## src/rtl/axis_fifo_rd_if.sv

```systemverilog
// Read side of a FWFT-less FIFO turned into an AXI-Stream master.
// A 2-entry skid buffer absorbs the one-cycle read latency so tready can stall freely.
module axis_fifo_rd_if #(
    parameter int unsigned FIFO_WIDTH = 33,
    parameter int unsigned CNT_WIDTH  = 16
) (
    input  logic                  rd_clk,
    input  logic                  rd_rst,
    input  logic                  fifo_empty,
    input  logic [FIFO_WIDTH-1:0] fifo_rd_data,
    output logic                  fifo_rd_en,
    output logic                  m_axis_tvalid,
    input  logic                  m_axis_tready,
    output logic [FIFO_WIDTH-2:0] m_axis_tdata,
    output logic                  m_axis_tlast,
    output logic [CNT_WIDTH-1:0]  pkt_cnt
);

    typedef enum logic [1:0] {
        OccEmpty = 2'd0,
        OccOne   = 2'd1,
        OccTwo   = 2'd2
    } occ_e;

    occ_e                  r_occ;
    logic                  r_inflight;
    logic [FIFO_WIDTH-1:0] r_head;
    logic [FIFO_WIDTH-1:0] r_tail;
    logic [CNT_WIDTH-1:0]  r_pkt_cnt;

    logic                  w_valid;
    logic                  w_pop;
    logic [1:0]            w_total;

    assign w_valid = (r_occ != OccEmpty) && !rd_rst;
    assign w_pop   = w_valid && m_axis_tready;
    assign w_total = r_occ + {1'b0, r_inflight};

    // A read is only issued if the word it returns is guaranteed a free slot.
    always_comb begin
        fifo_rd_en = 1'b0;
        if (!fifo_empty && !rd_rst) begin
            fifo_rd_en = (w_total < 2'd2) || ((w_total == 2'd2) && w_pop);
        end
    end

    always_ff @(posedge rd_clk) begin
        if (rd_rst) begin
            r_occ      <= OccEmpty;
            r_inflight <= 1'b0;
            r_head     <= '0;
            r_tail     <= '0;
            r_pkt_cnt  <= '0;
        end else begin
            r_inflight <= fifo_rd_en;
            if (w_pop && r_head[FIFO_WIDTH-1]) begin
                r_pkt_cnt <= r_pkt_cnt + 1'b1;
            end
            unique case (r_occ)
                OccEmpty: begin
                    if (r_inflight) begin
                        r_head <= fifo_rd_data;
                        r_occ  <= OccOne;
                    end
                end
                OccOne: begin
                    case ({r_inflight, w_pop})
                        2'b10: begin
                            r_tail <= fifo_rd_data;
                            r_occ  <= OccTwo;
                        end
                        2'b11:   r_head <= fifo_rd_data;
                        2'b01:   r_occ  <= OccEmpty;
                        default: ;
                    endcase
                end
                OccTwo: begin
                    if (w_pop) begin
                        r_head <= r_tail;
                        if (r_inflight) begin
                            r_tail <= fifo_rd_data;
                        end else begin
                            r_occ <= OccOne;
                        end
                    end
                end
                default: r_occ <= OccEmpty;
            endcase
        end
    end

    // Outputs are masked by reset so they read zero from the first reset cycle.
    assign m_axis_tvalid = w_valid;
    assign m_axis_tdata  = rd_rst ? '0 : r_head[FIFO_WIDTH-2:0];
    assign m_axis_tlast  = rd_rst ? 1'b0 : r_head[FIFO_WIDTH-1];
    assign pkt_cnt       = rd_rst ? '0 : r_pkt_cnt;

endmodule

```

## config.mk

```make
export PLATFORM = ihp-sg13g2
export DESIGN_NAME = axis_fifo_rd_if
export DESIGN_NICKNAME = d
export VERILOG_FILES = /design/src/rtl/axis_fifo_rd_if.sv
export SDC_FILE = /design/constraint.sdc
export NUM_CORES = 1
export LEC_CHECK = 0
export BUFFER_PORTS_ARGS = -buffer_cell sg13g2_buf_2
export CORE_MARGIN = 35
export CORE_UTILIZATION = 50
export DETAILED_ROUTE_END_ITERATION = 16
export PLACE_DENSITY = 0.85
export SLEW_MARGIN = 20
export SYNTH_ARGS = -nofsm -noshare
export SYNTH_HDL_FRONTEND = slang
export SYNTH_SLANG_ARGS = --single-unit
```

## constraint.sdc

```tcl
create_clock -name rd_clk -period 1.02 [get_ports rd_clk]
set_input_delay 0.102 -clock rd_clk [delete_from_list [all_inputs] [get_ports rd_clk]]
set_output_delay 0.102 -clock rd_clk [all_outputs]
set_load 0.01 [all_outputs]
```

==> results of run 1 <==
## through the flow
step	setup slack [ps]	instances	setup TNS, ps
2_1_floorplan	-105	589	-4010
3_3_place_gp	-69.3	727	-1470
3_5_place_dp	-108	727	-3280
4_1_cts	-139	773	-3960
5_1_grt	-238	777	-10880
6_report	-165	777	-5760
## what timing repair did
item | 4_1_cts | 5_1_grt
setup buffers | 17 | 5
gates cloned | 0 | 0
hold endpoints to repair | 1 | 0
endpoints found under the setup margin | 72 | 114
pin swaps | 53 | 14
hold buffers | 1 | 0
gates resized for setup | 87 | 23
## area by class of cell
cell class	count	area, um2
Timing Repair Buffer	207	2410
Tie cell	85	617
Sequential cell	85	4170
Fill cell	722	4910
Inverter	6	34.5
Multi-Input combinational cell	366	4370
Clock buffer	17	392
Clock inverter	11	59.9
## power by group through the flow
| stage | sequential (mW) | clock [mW] | combinational (mW) |
|---|---|---|---|
| after floorplan | 4.73 | 0 | 0.421 |
| after global placement | 4.74 | 0 | 0.632 |
| after detailed placement | 4.75 | 0 | 0.656 |
| after CTS | 4.71 | 2.16 | 0.724 |
| after global routing | 4.71 | 2.28 | 0.807 |
| final | 4.71 | 2.13 | 0.745 |
## flip-flops by register name, indices dropped and copies added (netlist names)
signal,flops
r_tail,33
r_head,33
r_occ,2
r_pkt_cnt,16
r_inflight,1
## worst paths after layout
check	start	slack [ps]	depth (start not counted)	end
setup / recovery	r_occ[1]	-160	6	fifo_rd_en
hold / removal	fifo_rd_data[15]	30	3	r_tail[15]
hold reg to reg	r_head[9]	350	2	r_head[9]
setup reg to reg	r_occ[1]	-120	7	r_tail[24]
## layout by cell type, fill, tap and decap left out, types with 16 or more instances in the layout
master	n
nor2_1	19
a21oi_1	29
mux2_1	75
nor2b_1	108
buf_1	53
dfrbpq_1	79
nor3_1	41
buf_8	43
buf_2	113
inv_1	16
tiehi	85
nor3_2	31
## worst max-delay path, stage by stage, from the launching register on
cell,delay [ps]
dfrbpq_2,200
buf_2,80
nand2b_1,40
o21ai_1,70
and2_2,120
nor4_2,120
buf_2,120
## per-layer routing
| metal | vias up | share of wire |
|---|---|---|
| Metal3 | 123 | 0.37 |
| Metal5 | - | 0 |
| Metal4 | 0 | 0.043 |
| Metal2 | 1986 | 0.59 |
| Metal1 | 2236 | - |
## kinds of logic after synthesis
family	Yosys count
AND/OR/NAND/NOR	240
flip-flops	85
multiplexers	75
buffers and inverters	53
AO/OA/AOI/OAI	48
XOR/XNOR	3
other	1
==> impl_metrics.csv, run 1 <==
group,metric,value,unit
logic_synthesis,avgSynthCellArea,17.3,um2
power,pwr-share-comb,0.098,
setup_path,crit_fanout,5,
clock_network,numCtsBuffers,17,
floorplanning,tapCellCount,0,
logic_synthesis,ys.flop_type,"dfrbpq_1",
logic_synthesis,netlist_instances,505,
power,p_int,6.26,mW
placed_design,place_congestion,0.508,
setup_path,path_class,"flop to output pin",
setup_path,crit_path_end_kind,"output pin",
power,max-vdd-ir-drop,8060,uV
routing,route.detailed.wl_per_inst,26.3,um
power,cellLeakagePower,411,nW
routing,drt-total-wl,20500,um
routing,wl_metal2,12100,um
layout,fin_nets,805,
logic_synthesis,synth_top_area_share,0.476,
global_route,global_route.peak_usage_layer,"Metal2",
floorplanning,die-area,0.0409,mm2
routing,first_iter_violations,308,
logic_synthesis,yosys-top-cells-area,"dfrbpq_1 (48%), mux2_1 (16%), nor2b_1 (12%), nor3_1 (7.5%), a21oi_1 (4.0%)",
routing,dr.pass1.iters,4,
clock_network,clock_path_buffers,2,
floorplanning,core-area,0.0170,mm2
routing,route.metal4.wl,873,um
routing,postRouteAntennaNets,0,
run_status,status,"finished, violations left",
clock_network,cts_root_buf,"buf_4",
sta,post-route-period-util,1.16,
sta,hold_slack,31.8,ps
flow_run,maxCapViolCount,0,
power,p_sw_frac,0.174,
hold_path,hold_path_class,"primary input to flop",
sta,max_freq,844,MHz
placed_design,dp_hpwl,15500,um
placed_design,place_area,0.0107,mm2
logic_synthesis,synth_common_cells,"nor2b_1 (111), dfrbpq_1 (85), mux2_1 (75)",
routing,num_vias,4345,
logic_synthesis,synth_compound_area_frac,0.0515,
placed_design,port_buffers,87,
routing,vias_per_cell,5.59,
sta,final_hold_viol_count,0,
clock_network,worst_skew_pair.late_latency,330,ps
power,p_seq_frac,0.621,
power,fin_total_pwr,7.59,mW
logic_synthesis,synthXorXnorAreaFrac,0.00498,
logic_synthesis,synth_comb_area_leader,"simple AND/OR/NAND/NOR gates",
global_route,use_metal4,0.00324,
sta,grt_setup_unrepaired,"yes",
layout,drive_above_1_share,0.301,
layout,area_growth,37.9,%
global_route,grt_usage,0.0656,
power,p_clk_frac,0.281,
global_route,grt_pass1_vias,4520,
floorplanning,initial_utilization,0.515,
logic_synthesis,yosys.area_share.simple,0.251,
layout,diodes,0,
routing,drc_errors,0,
logic_synthesis,syn_area,0.00874,mm2
setup_path,required,920,ps
layout,postLayoutCoreUtil,0.711,
power,p_sw,1.32,mW
run_status,failed_checks,"max-fanout violations, negative setup slack",
logic_synthesis,yosysMostFrequentCell,"nor2b_1",
floorplanning,pin_count,88,
sta,fin_crit,1180,ps
global_route,antenna_found_initial,0,
sta,tightestPinTransition,188,ps
global_route,grt_pass1_wl,31300,um
setup_path,critPathLaunchType,"flop",
logic_synthesis,synth.mux.area_fraction,0.156,
logic_synthesis,ys_ff_latch,85,
setup_path,critPathArrivalTime,1080,ps
global_route,globalRouteOverflowTotal,0,
logic_synthesis,yosys_warnings,1,
clock_network,clock-sinks,85,
global_route,metal3_usage,0.0858,
routing,metal3_length,7490,um
logic_synthesis,yosysTopAreaCell,"dfrbpq_1",
power,powerDensity,629,mW/mm2
global_route,grt_max_degree,17,
sta,setup_viol,75,
sta,slew_headroom,0.925,
clock_network,cts_htree_levels,4,
floorplanning,dieHeight,202,um
layout,final_area,0.0121,mm2
sta,drv_fanout,1,
sta,skew,3.50,ps
clock_network,cts_tree,"built",
floorplanning,fp-row-count,34,
logic_synthesis,ys_types,30,
logic_synthesis,synth_seq_area_share,0.476,
sta,slew_violations,0,
floorplanning,die_w,202,um
sta,setup_slack,-165,ps
global_route,use_metal2,0.184,
clock_network,clk_pin_slew,40,ps
Power figures use the tool's default switching activity.
==> run 2, diff against run 1 <==
--- a/config.mk
+++ b/config.mk
@@ -7,9 +7,9 @@
 export LEC_CHECK = 0
 export BUFFER_PORTS_ARGS = -buffer_cell sg13g2_buf_2
 export CORE_MARGIN = 35
-export CORE_UTILIZATION = 50
+export CORE_UTILIZATION = 30
 export DETAILED_ROUTE_END_ITERATION = 16
-export PLACE_DENSITY = 0.85
+export PLACE_DENSITY = 0.59
 export SLEW_MARGIN = 20
 export SYNTH_ARGS = -nofsm -noshare
 export SYNTH_HDL_FRONTEND = slang
==> impl_metrics.csv, run 2 (synthesized netlist as in run 1, its figures left out) <==
group,metric,value,unit
floorplanning,dieHeight,241,um
global_route,grt_pass1_vias,4608,
layout,instances_no_fill,792,
placed_design,port_buffers,87,
power,powerDensity,698,mW/mm2
sta,max_freq,837,MHz
routing,postRouteAntennaNets,0,
layout,diodes,0,
placed_design,dp_hpwl,15600,um
routing,dr.pass1.iters,4,
sta,slew_headroom,0.930,
setup_path,critPathLaunchType,"flop",
clock_network,clk_pin_slew,30,ps
sta,drv_fanout,1,
setup_path,path_class,"flop to output pin",
placed_design,place_inst,726,
sta,fin_crit,1190,ps
floorplanning,fp-row-count,44,
run_status,failed_checks,"max-fanout violations, negative setup slack",
sta,setup_slack,-175,ps
routing,drc_errors,0,
sta,post-route-period-util,1.17,
layout,final_common_cell,"buf_2",
sta,grt_setup_unrepaired,"yes",
routing,route.detailed.wl_per_inst,25.6,um
clock_network,worst_skew_pair.late_latency,300,ps
floorplanning,tapCellCount,0,
layout,reg.largest.list,"r_head (33), r_tail (33), r_pkt_cnt (16)",
layout,fin_nets,820,
routing,first_iter_violations,143,
sta,setup_viol,78,
global_route,antenna_found_initial,0,
power,cellLeakagePower,1060,nW
setup_path,critPathArrivalTime,1090,ps
placed_design,post-place-ws,-140,ps
power,max-vdd-ir-drop,4910,uV
flow_run,maxCapViolCount,0,
clock_network,clock_path_buffers,2,
hold_path,hold_path_class,"primary input to flop",
setup_path,crit_path_end_kind,"output pin",
floorplanning,die_w,241,um
routing,drt-total-wl,20300,um
layout,n_fill_cell,1705,
layout,area_growth,47.6,%
sta,skew,3.85,ps
layout,final_cell_mix,"buf_2 (109), nor2b_1 (106), tiehi (85)",
routing,vias_per_cell,5.20,
floorplanning,pin_count,88,
setup_path,required,920,ps
layout,drive_above_1_share,0.326,
floorplanning,die-area,0.0579,mm2
clock_network,clock-sinks,85,
floorplanning,initial_utilization,0.309,
global_route,grt_usage,0.0472,
global_route,globalRouteOverflowTotal,0,
sta,slew_violations,0,
setup_path,crit_fanout,3,
clock_network,cts_htree_levels,4,
sta,tightestPinTransition,174,ps
run_status,status,"finished, violations left",
clock_network,cts_root_buf,"buf_8",
placed_design,place_congestion,0.519,
routing,num_vias,4118,
clock_network,cts_tree,"built",
clock_network,numCtsBuffers,17,
floorplanning,core-area,0.0283,mm2
setup_path,rrSetupSlack,-150,ps
global_route,grt_max_degree,17,
sta,final_hold_viol_count,0,
global_route,grt_pass1_wl,31200,um
-- run 2: changes by cell type in the layout (fill, tap and decap cells not counted), sizes merged --
cell,previous run,this run
buf,223,238
-- run 2: repair_timing --
| action | CTS | global route |
|---|---|---|
| hold endpoints to repair | 1 | 0 |
| setup buffers | 32 | 16 |
| gates resized for setup | 79 | 58 |
| setup endpoints to repair | 86 | 104 |
| pin swaps | 49 | 20 |
| hold buffers | 1 | 0 |
-- run 2: stage by stage --
stage	instance area, um2	TNS (ps)	hold WS (ps)	total power [mW]	utilization
detailed placement	10900	-5720	264	5.43	0.383
global route	12900	-12230	40.8	9.33	0.455
floorplan	9390	-4010	163	5.15	-
finish	12900	-6180	69.0	9.01	0.455
CTS	12500	-7540	47.0	9.06	0.443
global placement	10900	-2870	262	5.41	0.383
-- run 2: path summary, 6_finish.rpt --
path,startpoint,end,depth (start not counted)
hold reg to reg,r_pkt_cnt[9],r_pkt_cnt[9],2
setup / recovery,r_occ[1],fifo_rd_en,7
hold / removal,fifo_rd_data[23],r_tail[23],3
setup reg to reg,r_occ[1],r_tail[10],8
-- run 2: cell type report --
| class | instances | area [um2] | share of cell area |
|---|---|---|---|
| repair buffers | 222 | 2780 | 0.216 |
| multi-input cells | 366 | 4490 | 0.348 |
| tie cells | 85 | 617 | 0.0478 |
| clock buffers | 17 | 749 | 0.0581 |
| clock inverters | 11 | 59.9 | 0.00464 |
| inverters | 6 | 36.3 | 0.00281 |
| flip-flops and latches | 85 | 4170 | 0.323 |
-- run 2: power by group --
part / internal (mW) / switching, mW
registers: 4.67 / 0.0421
logic: 0.447 / 0.373
clock network: 2.38 / 1.10
total: 7.49 / 1.52
-- run 2: routing by layer --
metal | wire length (um) | GRT usage
Metal2 | 11400 | 0.116
Metal3 | 8720 | 0.0768
Metal4 | 229 | 0
Metal5 | 0 | 0
-- run 2: worst max-delay path, stage by stage, from the launching register on --
cell and delay, ps:
dfrbpq_2 190, buf_2 80, nand2b_1 40, o21ai_1 50, and2_2 110, nor4_2 130, buf_2 120, buf_8 70
